$ cat src/rtl/adc_sample_ctrl.sv
// ADC request/ready sequencer: periodic conversion requests, byte capture with
// request timestamp, and missed/late conversion accounting for the trigger cache.
//
// state     | meaning
// IDLE      | stopped; timer holds, waiting for start
// WAIT_TICK | running; waiting for the period tick to raise req
// WAIT_RDY  | req high; waiting for rdy or the wait timeout
module adc_sample_ctrl #(
  parameter int unsigned DIV     = 16,
  parameter int unsigned TIMEOUT = 8
) (
  input  logic        clk,
  input  logic        reset,
  input  logic        start,
  input  logic        stop,
  input  logic        rdy,
  input  logic [7:0]  adc_dat,
  output logic        req,
  output logic [7:0]  sample,
  output logic        sample_vld,
  output logic [31:0] sample_tm,
  output logic        running,
  output logic        timeout_err,
  output logic [7:0]  miss_cnt
);

  typedef enum logic [1:0] {
    IDLE      = 2'd0,
    WAIT_TICK = 2'd1,
    WAIT_RDY  = 2'd2
  } state_t;

  localparam logic [15:0] DIV_LAST = 16'(DIV - 1);
  localparam logic [7:0]  TMO_LAST = 8'(TIMEOUT - 1);

  state_t      state, state_nxt;
  logic [31:0] timer, timer_nxt;
  logic [31:0] pend_tm, pend_tm_nxt;
  logic [31:0] sample_tm_nxt;
  logic [15:0] per_cnt, per_cnt_nxt;
  logic [7:0]  wait_cnt, wait_cnt_nxt;
  logic [7:0]  sample_nxt;
  logic [7:0]  miss_cnt_nxt;
  logic        req_nxt;
  logic        sample_vld_nxt;
  logic        timeout_err_nxt;
  logic        tick;
  logic [1:0]  miss_inc;

  assign running = (state != IDLE);
  assign tick    = running && (per_cnt == DIV_LAST);

  // A timeout and an overrun on the same edge add two misses at once.
  function automatic logic [7:0] sat_add(input logic [7:0] a, input logic [1:0] b);
    logic [8:0] s;
    s = {1'b0, a} + {7'b0, b};
    return s[8] ? 8'hFF : s[7:0];
  endfunction

  always_comb begin
    state_nxt       = state;
    timer_nxt       = timer;
    pend_tm_nxt     = pend_tm;
    sample_tm_nxt   = sample_tm;
    per_cnt_nxt     = per_cnt;
    wait_cnt_nxt    = wait_cnt;
    sample_nxt      = sample;
    miss_cnt_nxt    = miss_cnt;
    req_nxt         = req;
    sample_vld_nxt  = 1'b0;
    timeout_err_nxt = timeout_err;
    miss_inc        = 2'd0;

    if (running) begin
      timer_nxt   = timer + 32'd1;
      per_cnt_nxt = tick ? 16'd0 : per_cnt + 16'd1;
    end

    case (state)
      IDLE: begin
        if (start && !stop) begin
          timer_nxt       = 32'd0;
          per_cnt_nxt     = 16'd0;
          miss_cnt_nxt    = 8'd0;
          timeout_err_nxt = 1'b0;
          state_nxt       = WAIT_TICK;
        end
      end

      WAIT_TICK: begin
        if (stop) begin
          req_nxt   = 1'b0;
          state_nxt = IDLE;
        end else if (tick) begin
          req_nxt      = 1'b1;
          pend_tm_nxt  = timer;
          wait_cnt_nxt = 8'd0;
          state_nxt    = WAIT_RDY;
        end
      end

      WAIT_RDY: begin
        if (stop) begin
          req_nxt   = 1'b0;
          state_nxt = IDLE;
        end else begin
          miss_inc = {1'b0, tick};
          if (rdy) begin
            sample_nxt     = adc_dat;
            sample_tm_nxt  = pend_tm;
            sample_vld_nxt = 1'b1;
            req_nxt        = 1'b0;
            state_nxt      = WAIT_TICK;
          end else if (wait_cnt == TMO_LAST) begin
            req_nxt         = 1'b0;
            timeout_err_nxt = 1'b1;
            miss_inc        = miss_inc + 2'd1;
            state_nxt       = WAIT_TICK;
          end else begin
            wait_cnt_nxt = wait_cnt + 8'd1;
          end
          miss_cnt_nxt = sat_add(miss_cnt, miss_inc);
        end
      end

      default: begin
        req_nxt   = 1'b0;
        state_nxt = IDLE;
      end
    endcase
  end

  always_ff @(posedge clk) begin
    if (reset) begin
      state       <= IDLE;
      timer       <= 32'd0;
      pend_tm     <= 32'd0;
      sample_tm   <= 32'd0;
      per_cnt     <= 16'd0;
      wait_cnt    <= 8'd0;
      sample      <= 8'd0;
      miss_cnt    <= 8'd0;
      req         <= 1'b0;
      sample_vld  <= 1'b0;
      timeout_err <= 1'b0;
    end else begin
      state       <= state_nxt;
      timer       <= timer_nxt;
      pend_tm     <= pend_tm_nxt;
      sample_tm   <= sample_tm_nxt;
      per_cnt     <= per_cnt_nxt;
      wait_cnt    <= wait_cnt_nxt;
      sample      <= sample_nxt;
      miss_cnt    <= miss_cnt_nxt;
      req         <= req_nxt;
      sample_vld  <= sample_vld_nxt;
      timeout_err <= timeout_err_nxt;
    end
  end

endmodule

$ cat config.mk
export PLATFORM = asap7
export DESIGN_NAME = adc_sample_ctrl
export DESIGN_NICKNAME = d
export VERILOG_FILES = /design/src/rtl/adc_sample_ctrl.sv
export SDC_FILE = /design/constraint.sdc
export NUM_CORES = 1
export LEC_CHECK = 0
export ABC_AREA = 1
export BUFFER_PORTS_ARGS = -buffer_cell BUFx2_ASAP7_75t_R
export CAP_MARGIN = 15
export CORE_MARGIN = 0.5
export CORE_UTILIZATION = 45
export CORNER = BC
export DETAILED_ROUTE_END_ITERATION = 10
export PLACE_DENSITY = 0.66
export SLEW_MARGIN = 20
export SYNTH_ARGS = -nofsm -noshare
export SYNTH_HDL_FRONTEND = slang
export SYNTH_SLANG_ARGS = --single-unit
$ cat constraint.sdc
# times in ps, capacitances in fF
create_clock -name clk -period 250 [get_ports clk]
set_input_delay 25 -clock clk [delete_from_list [all_inputs] [get_ports clk]]
set_output_delay 25 -clock clk [all_outputs]
set_load 10 [all_outputs]
* Word level (Yosys, flattened, before mapping)
Cells that the tools add are included.
** Word-level totals
- Input bits :: 13
- Output and inout bits :: 52
- Word-level logic and storage cells :: 87
- Register bits after elaboration :: 141
** Cells by class
- Add/sub/neg operators :: 5
- Equal/unequal tests :: 13
- Reductions and logical operators :: 15
- Multiplexer cells :: 40
- Bitwise logic cells :: 3
** Operators by type and width (number)
- 2-to-1 mux 32 bit :: 3
- 2-to-1 mux 16 bit :: 4
- 2-to-1 mux 8 bit :: 8
- adder 32 x 1 -> 32 bit, second input constant :: 1
- one-hot mux 8 bit (2 select lines) :: 2
- 2-to-1 mux 2 bit :: 10
- adder 16 x 1 -> 16 bit, second input constant :: 1
- equality test 16 x 4 -> 1 bit, second input constant :: 1
- AND reduction 3 bit :: 5
- inequality test 2 bit, second input constant :: 7
- 2-to-1 mux 1 bit :: 10
- adder 8 x 2 -> 9 bit :: 1
- adder 8 x 1 -> 8 bit, second input constant :: 1
- equality test 8 x 3 -> 1 bit, second input constant :: 1
- one-hot mux 2 bit (3 select lines) :: 1
- AND reduction 6 bit :: 1
- nonzero test 2 bit :: 3
- AND reduction 5 bit :: 1
- inequality test 4 bit, second input constant :: 1
- inequality test 3 bit, second input constant :: 1
- inverter 1 bit :: 3
- one-hot mux 1 bit (3 select lines) :: 1
- OR reduction 3 bit :: 1
- adder 1 x 1 -> 2 bit, second input constant :: 1
- 6 further kinds :: 7

* Longest topological paths before layout
Gate-level depths: netlist (run 1).
- Word-level depth :: 11
- Gate-level depth with buffers :: 11
- Gate-level depth less buffers :: 11

* Least setup slack after synthesis (run 1)
No wires, ideal clock.
- Path type :: register -> register
- Start point :: register state[0]
- End point :: register timer[25]
- Buffers on the path :: 0
- Required time :: 235.1 ps
- Slack :: 5.7 ps
- Setup time :: 14.9 ps
- Period minus slack after synthesis :: 244.3 ps
- Cell stages (with the launch flop) :: 11
- Arrival time :: 229.4 ps
- Cell sequence :: DFFHQNx1 -> NAND2x2 -> NAND2x2 -> NOR2x2 -> AND3x2 -> AND2x4 -> NAND2x2 -> NOR2x2 -> NAND2x2 -> OA21x2 -> AND2x4
** On the way
- Word-level cells in the longest chain between the ends :: 4
- Elaborated cells on any way between the ends :: 5
- Those cells by class :: mux: 3; reduce/logical: 2
** Ends and longest elaborated chain
- start: declaration :: RTL line 36 : state_t state, state_nxt;
- start signal: assignment :: RTL line 147 : state <= state_nxt;
- nonzero test 2 bit * :: RTL line 50 : assign running = (state != IDLE);
- named net running :: RTL line 22 : output logic running,
- 2-to-1 mux 32 bit * :: RTL line 74 : if (running) begin
- 2-to-1 mux 32 bit :: RTL line 81 : if (start && !stop) begin
- 2-to-1 mux 32 bit * :: RTL line 79 : case (state)
- end signal: assignment :: RTL line 148 : timer <= timer_nxt;
- end: declaration :: RTL line 37 : logic [31:0] timer, timer_nxt;
Mark *: on every way through the listed nets, which the timed path passes. The rest lies on a longest branch.
A chain may end at the register's enable or synchronous reset.

* Worst setup path in the final report (run 1)
- Start point :: register state[0]
- End point :: register timer[25]
** On the way
- Word-level cells in the longest chain between the ends :: 4
- Elaborated cells on any way between the ends :: 5
- Those cells by class :: mux: 3; reduce/logical: 2
** Ends and longest elaborated chain (RTL line)
- nonzero test 2 bit :: 50
- 2-to-1 mux 32 bit :: 74
- 2-to-1 mux 32 bit :: 81
- 2-to-1 mux 32 bit * :: 79
Every way passes the cells marked *; elsewhere a longest branch is shown, timed or not.

==> parameters.txt, run 1 <==
Parameter                              Value

Global route
  Grt peak-use layer    M2
  M3 Use GR    16.9%
  M2 capacity usage during global routing    19.1%
  M4 track utilization from global routing    2.24%
  Global-route wire length before repair    2.70 mm
  Largest net degree at the start of global routing    49
  Global-route usage over all layers    8.28%
  Global-route congestion overflow total    0
  Number of global-route vias before repair    6019

Cells and area
  Number of filler instances in the final layout    1062
  Diodes inserted    0
  Final Instance Count excl. Fillers    986
  Fin util    53.2%
  Fraction of final layout cells with drive strength greater than 1    33.0%
  Most frequent cells in the layout    INVx1_ASAP7_75t_R, DFFHQNx1_ASAP7_75t_R, NAND2x1_ASAP7_75t_R
  Most common library cell in the layout ignoring fill and taps    INVx1_ASAP7_75t_R
  Nets@finish    881
  Layout overhead on the synthesized area    15.1%

Setup path
  Arrival time reported for the critical path endpoint    289 ps
  Worst setup EP type    flip-flop
  Worst reg-to-reg setup slack    13 ps
  Highest fanout seen on the critical path    7
  Startpoint type of the worst setup path    flip-flop
  Class of the most critical setup path    flip-flop to flip-flop
  Req. time, crit path    302 ps

Power
  Highest ir drop seen on vdd    4860 uV
  Sequential share of power    45.9%
  Clock group share of total power    50.7%
  Switching share of power    22.0%
  Power dissipated by switching net loads    411 uW
  Power density of the placed cells    16900 nW/um2
  Comb pwr share    3.4%
  Pint    1460 uW
  Static leakage power    0.0725 uW

STA
  Final total negative setup slack    0 ps
  Slew @ Worst Pin    77.3 ps
  Minimum clock period after layout    237 ps
  Achievable clock frequency    4230 MHz
  Number of max-slew violations in the final report    0
  Setup-failing EPs final    0
  Final worst clock skew    4.09 ps
  Final cycle utilization of the critical path    94.6%
  Setup repair after global routing missed its margin    no
  Number of hold violations in the final report    0
  Tightest slew margin relative to the limit    75.8%

Drt
  Routed vias    6302
  Drt wl/cell    1.61 um
  Detail Route Antenna Nets    0
  Via-per-instance ratio    6.39
  Number of remaining DRC errors    0
  Number of iterations in the first detailed-routing pass    4
  Number of DRC violations after detailed-routing iteration 0    154
  Final wirelength    1.59 mm

Synthesis
  Seq/Total Area, Yosys    42.8%
  Register bit count reported by yosys    141
  Main synth FF type    DFFHQNx1_ASAP7_75t_R
  Post-synthesis area per instance    0.123 um2
  Post-synthesis instance total    780
  Synthesized netlist net count    794
  Netlist cell types    34
  Synth Cell Area    96.1 um2
  Ys async rst share    0%
  Warning count from the yosys run    1

Placed design
  Number of buffer cells added on primary ports    64
  Gpl congestion    0.514
  Total instance count after detailed placement    936
  Final HPWL from detailed placement    1.14 mm

CTS
  Skew-Pair Late Insertion Delay    62 ps
  Num CTS Buffers    17
  Root buffer cell    BUFx4_ASAP7_75t_R
  CTS tree    built
  Number of sinks driven by the clock tree    141
  Worst-path clk slew    13 ps
  Largest buffer count on any clock path    2
  CTS H-tree lvls    4

Floorplanning
  Die footprint    244 um2
  Initial cell density of the core    46.3%
  Die width    15.6 um
  IO Pins    65
  Die Span Y    15.6 um
  Rows    53
  Core region area    208 um2

Run status
  Status    completed

Worst hold path
  Type of the most critical hold path    primary input to flip-flop

Run
  Number of maximum-capacitance violations    0
synth_stat cells, types with 3 or more instances:
cell	n	area share, %
OAI21x1_ASAP7_75t_R	14	1.7
AND5x1_ASAP7_75t_R	4	0.49
NAND2x2_ASAP7_75t_R	6	0.91
BUFx2_ASAP7_75t_R	32	2.4
AOI21x1_ASAP7_75t_R	15	1.8
NAND3x1_ASAP7_75t_R	9	1.5
OR4x2_ASAP7_75t_R	3	0.36
NOR2x1_ASAP7_75t_R	51	4.6
XOR2x2_ASAP7_75t_R	6	1.0
INVx1_ASAP7_75t_R	160	7.3
AND4x2_ASAP7_75t_R	4	0.49
AOI211x1_ASAP7_75t_R	4	0.73
AND4x1_ASAP7_75t_R	3	0.32
NAND2x1_ASAP7_75t_R	120	11
DFFHQNx1_ASAP7_75t_R	141	43
NOR2x2_ASAP7_75t_R	6	0.91
AND2x2_ASAP7_75t_R	21	1.9
OA21x2_ASAP7_75t_R	13	1.4
AO21x1_ASAP7_75t_R	31	2.8
OA211x2_ASAP7_75t_R	84	10
OR4x1_ASAP7_75t_R	3	0.32
AND3x1_ASAP7_75t_R	31	2.8
AND3x2_ASAP7_75t_R	4	0.42
per-stage QoR:
step | hold WS (ps) | cell area, um2 | setup slack (ps) | power, uW
after floorplan | 36.1 | 96.1 | 5.74 | 928
after global placement | 44.3 | 104 | 18.1 | 942
after detailed placement | 45.1 | 104 | 14.5 | 942
after CTS | 4.67 | 111 | 16.4 | 1880
after global routing | 4.24 | 111 | 7.78 | 1910
final | 6.95 | 111 | 13.4 | 1870
timing repair:
item / in CTS / in global routing
resized for setup: 0 / 0
setup buffers: 0 / 0
endpoints found under the hold margin: 9 / 0
hold buffers: 18 / 0
state kept, by name, indices dropped and copies added, names as in the netlist, 2 cells and up:
signal / count
pend_tm: 32
sample_tm: 32
per_cnt: 16
miss_cnt: 8
sample: 8
state: 2
wait_cnt: 8
timer: 32
final cells by class:
type / count / area [um2] / area share, %
tap: 106 / 3.09 / 2.79
sequential: 141 / 41.1 / 37.1
timing repair buffer: 102 / 8.02 / 7.25
inverter: 163 / 7.22 / 6.52
clock buffer: 24 / 4.97 / 4.49
multi-input combinational: 442 / 45.5 / 41.1
clock inverter: 8 / 0.787 / 0.711
critical path: stages, from the launching register on:
cell,delay [ps]
DFFHQNx1_ASAP7_75t_R,50
NAND2x2_ASAP7_75t_R,19
NAND2x2_ASAP7_75t_R,19
NOR2x2_ASAP7_75t_R,12
AND3x2_ASAP7_75t_R,19
AND2x4_ASAP7_75t_R,19
NAND2x2_ASAP7_75t_R,20
NOR2x2_ASAP7_75t_R,19
NAND2x2_ASAP7_75t_R,15
OA21x2_ASAP7_75t_R,20
AND2x4_ASAP7_75t_R,13
layer usage:
| metal | wire length [um] | part of all wire (%) |
|---|---|---|
| M5 | 31 | 2.0 |
| M6 | 0 | 0 |
| M3 | 788 | 50 |
| M4 | 99 | 6.2 |
| M7 | 0 | 0 |
| M2 | 666 | 42 |
cell families after synthesis:
| logic type | count (synthesis) | synth area share [%] |
|---|---|---|
| AOI/OAI and AO/OA | 165 | 19.2 |
| xor gates and xnor gates | 6 | 1.00 |
| adders and majority gates | 1 | 0.212 |
| buffers and inverters | 197 | 10.1 |
| DFF | 141 | 42.8 |
| and+or+nand+nor | 270 | 26.7 |
worst paths after layout:
| path | start | end | cells after the start |
|---|---|---|---|
| max | state[0]$_SDFFE_PP0P_ | timer[25]$_SDFF_PP0_ | 10 |
| min reg2reg | wait_cnt[2]$_SDFFE_PP0P_ | wait_cnt[2]$_SDFFE_PP0P_ | 2 |
| max reg2reg | state[0]$_SDFFE_PP0P_ | timer[25]$_SDFF_PP0_ | 10 |
| min | adc_dat[0] | sample[0]$_SDFFE_PP0P_ | 4 |
power groups by stage:
stage	logic (uW)	clock network, uW	registers [uW]
2_1_floorplan	44.0	0	884
4_1_cts	64.3	955	857
6_report	64.3	947	857
3_3_place_gp	58.0	0	884
3_5_place_dp	58.5	0	884
5_1_grt	67.4	982	856
(Power assumes the default switching activity.)
==> inputs of run 2 (changes only) <==
==> constraint.sdc (replaced) <==
# times in ps, capacitances in fF
create_clock -name clk -period 240 [get_ports clk]
set_input_delay 24 -clock clk [delete_from_list [all_inputs] [get_ports clk]]
set_output_delay 24 -clock clk [all_outputs]
set_load 10 [all_outputs]
==> run 2 against run 1 <==
Against the previous run:
- clock skew shrank 0.56 ps
- clock-buffer cell count grew 4
- total power grew 8.2%
- largest cell class unchanged
- sequential cell count is the same
- combinational power grew 3.9%
- register-to-register slack lost 3 ps
==> parameters.txt, run 2 (synthesized netlist as in run 1, its figures left out) <==
Parameter                              Value

Power
  Power density of the placed cells    18100 nW/um2
  Highest ir drop seen on vdd    5750 uV
  Static leakage power    0.0737 uW

STA
  Achievable clock frequency    4360 MHz
  Final worst clock skew    3.53 ps
  Number of hold violations in the final report    0
  Final cycle utilization of the critical path    95.7%
  Hold WS    5.05 ps
  Minimum clock period after layout    230 ps
  Number of max-slew violations in the final report    0
  Setup-failing EPs final    0
  Tightest slew margin relative to the limit    74.9%
  Slew @ Worst Pin    80.4 ps
  Setup repair after global routing missed its margin    no

Cells and area
  Diodes inserted    0
  Layout overhead on the synthesized area    16.0%
  Largest registers ranked by flip-flop count    pend_tm x32, sample_tm x32, timer x32
  Final instance area    112 um2
  Most common library cell in the layout ignoring fill and taps    INVx1_ASAP7_75t_R
  Fraction of final layout cells with drive strength greater than 1    33.3%
  Fin util    53.7%
  Most frequent cells in the layout    INVx1_ASAP7_75t_R, DFFHQNx1_ASAP7_75t_R, NAND2x1_ASAP7_75t_R
  Nets@finish    884

Setup path
  Class of the most critical setup path    flip-flop to flip-flop
  Worst setup EP type    flip-flop
  Cells along the critical path    NAND2x2 > NAND2x2 > NOR2x2 > AND3x2 > AND2x4 > NAND2x2 > NOR2x2 > NAND2x2 > OA21x2 > AND2x4
  Highest fanout seen on the critical path    7
  Cell mode on critical path    NAND2x2_ASAP7_75t_R
  Startpoint type of the worst setup path    flip-flop
  Cell at the slowest stage of the critical path    DFFHQNx2_ASAP7_75t_R
  Req. time, crit path    293 ps
  Worst reg-to-reg setup slack    10 ps
  Largest incremental delay on the critical path    49 ps
  Arrival time reported for the critical path endpoint    283 ps

CTS
  CTS tree    built
  CTS H-tree lvls    4
  Largest buffer count on any clock path    2
  Number of sinks driven by the clock tree    141
  Worst-path clk slew    12 ps
  Root buffer cell    BUFx4_ASAP7_75t_R
  Num CTS Buffers    17
  Skew-Pair Late Insertion Delay    62 ps

Global route
  Global-route wire length before repair    2.70 mm
  Global-route congestion overflow total    0
  Number of global-route vias before repair    6222
  Global-route usage over all layers    8.30%
  Largest net degree at the start of global routing    51

Floorplanning
  Die Span Y    15.6 um
  Initial cell density of the core    46.3%
  Die width    15.6 um
  IO Pins    65
  Core region area    208 um2
  Rows    53
  Die footprint    244 um2

Placed design
  Number of buffer cells added on primary ports    64
  Final HPWL from detailed placement    1.12 mm
  Gpl congestion    0.529
  Standard cell area after detailed placement    104 um2

Drt
  Final wirelength    1.59 mm
  Drt wl/cell    1.60 um
  Detail Route Antenna Nets    0
  Length of routed M4 wiring    84 um
  Number of remaining DRC errors    0
  Number of iterations in the first detailed-routing pass    4
  M3 layer wire length in the routed design    789 um
  Via-per-instance ratio    6.48
  Routed vias    6411
  Number of DRC violations after detailed-routing iteration 0    154
  M2 layer wirelength in the final routing    677 um

Run status
  Status    completed

Run
  Number of maximum-capacitance violations    0

Worst hold path
  Type of the most critical hold path    primary input to flip-flop
==> run 2: cell count changes in the layout (fill, tap and decap cells not counted), sizes merged <==
| cell | change |
|---|---|
| BUF | +7 |
| INV | -4 |
==> run 2: layer usage <==
layer  up-vias  global-route usage (%)  part of all wire [%]
M7           -                       0                     0
M6           0                       0                     0
M1        2679                       -                     -
M5           0                    2.04                   2.2
M4          47                    2.47                   5.3
M2        3445                    18.9                    43
M3         240                    17.0                    50
==> run 2: path summary, 6_finish.rpt <==
check | from | to | depth (start not counted)
hold / removal | rdy | sample_vld$_SDFF_PP0_ | 3
setup reg to reg | state[1]$_SDFFE_PP0P_ | timer[25]$_SDFF_PP0_ | 10
hold reg to reg | wait_cnt[1]$_SDFFE_PP0P_ | wait_cnt[1]$_SDFFE_PP0P_ | 2
setup / recovery | state[1]$_SDFFE_PP0P_ | timer[25]$_SDFF_PP0_ | 10
==> run 2: area by class of cell <==
cell class,instances,area [um2]
Fill cell,1090,96.3
Multi-Input combinational cell,442,45.5
Sequential cell,141,41.1
Timing Repair Buffer,105,8.40
Inverter,163,7.22
Clock buffer,28,5.92
Tap cell,106,3.09
Clock inverter,4,0.321
==> run 2: through the flow <==
step                      setup TNS, ps  instances  setup WS (ps)  power (uW)
after floorplan                 -0.0578        780        -0.0578         967
after global placement                0        939           11.2         981
after detailed placement              0        939           9.07         982
after CTS                             0        989           11.9        2030
after global routing                  0        989           1.70        2060
final                                 0        989           10.4        2020
==> run 2: critical path, delay by kind of cell (launching register included) <==
kind / cells / cell delay (ps)
DFF: 1 / 49
AOI/OAI and AO/OA: 1 / 20
and+or+nand+nor: 9 / 147
==> run 2: what timing repair did <==
item / 4_1_cts / 5_1_grt
endpoints found under the setup margin: 0 / 0
setup buffers: 0 / 0
resized for setup: 0 / 0
hold endpoints to repair: 9 / 0
hold buffers: 18 / 0
==> run 2: report_power, final <==
part           switching (uW)  internal [uW]
Sequential               2.39            891
Combinational            42.7           24.0
Clock                     365            697
Total                     410           1610
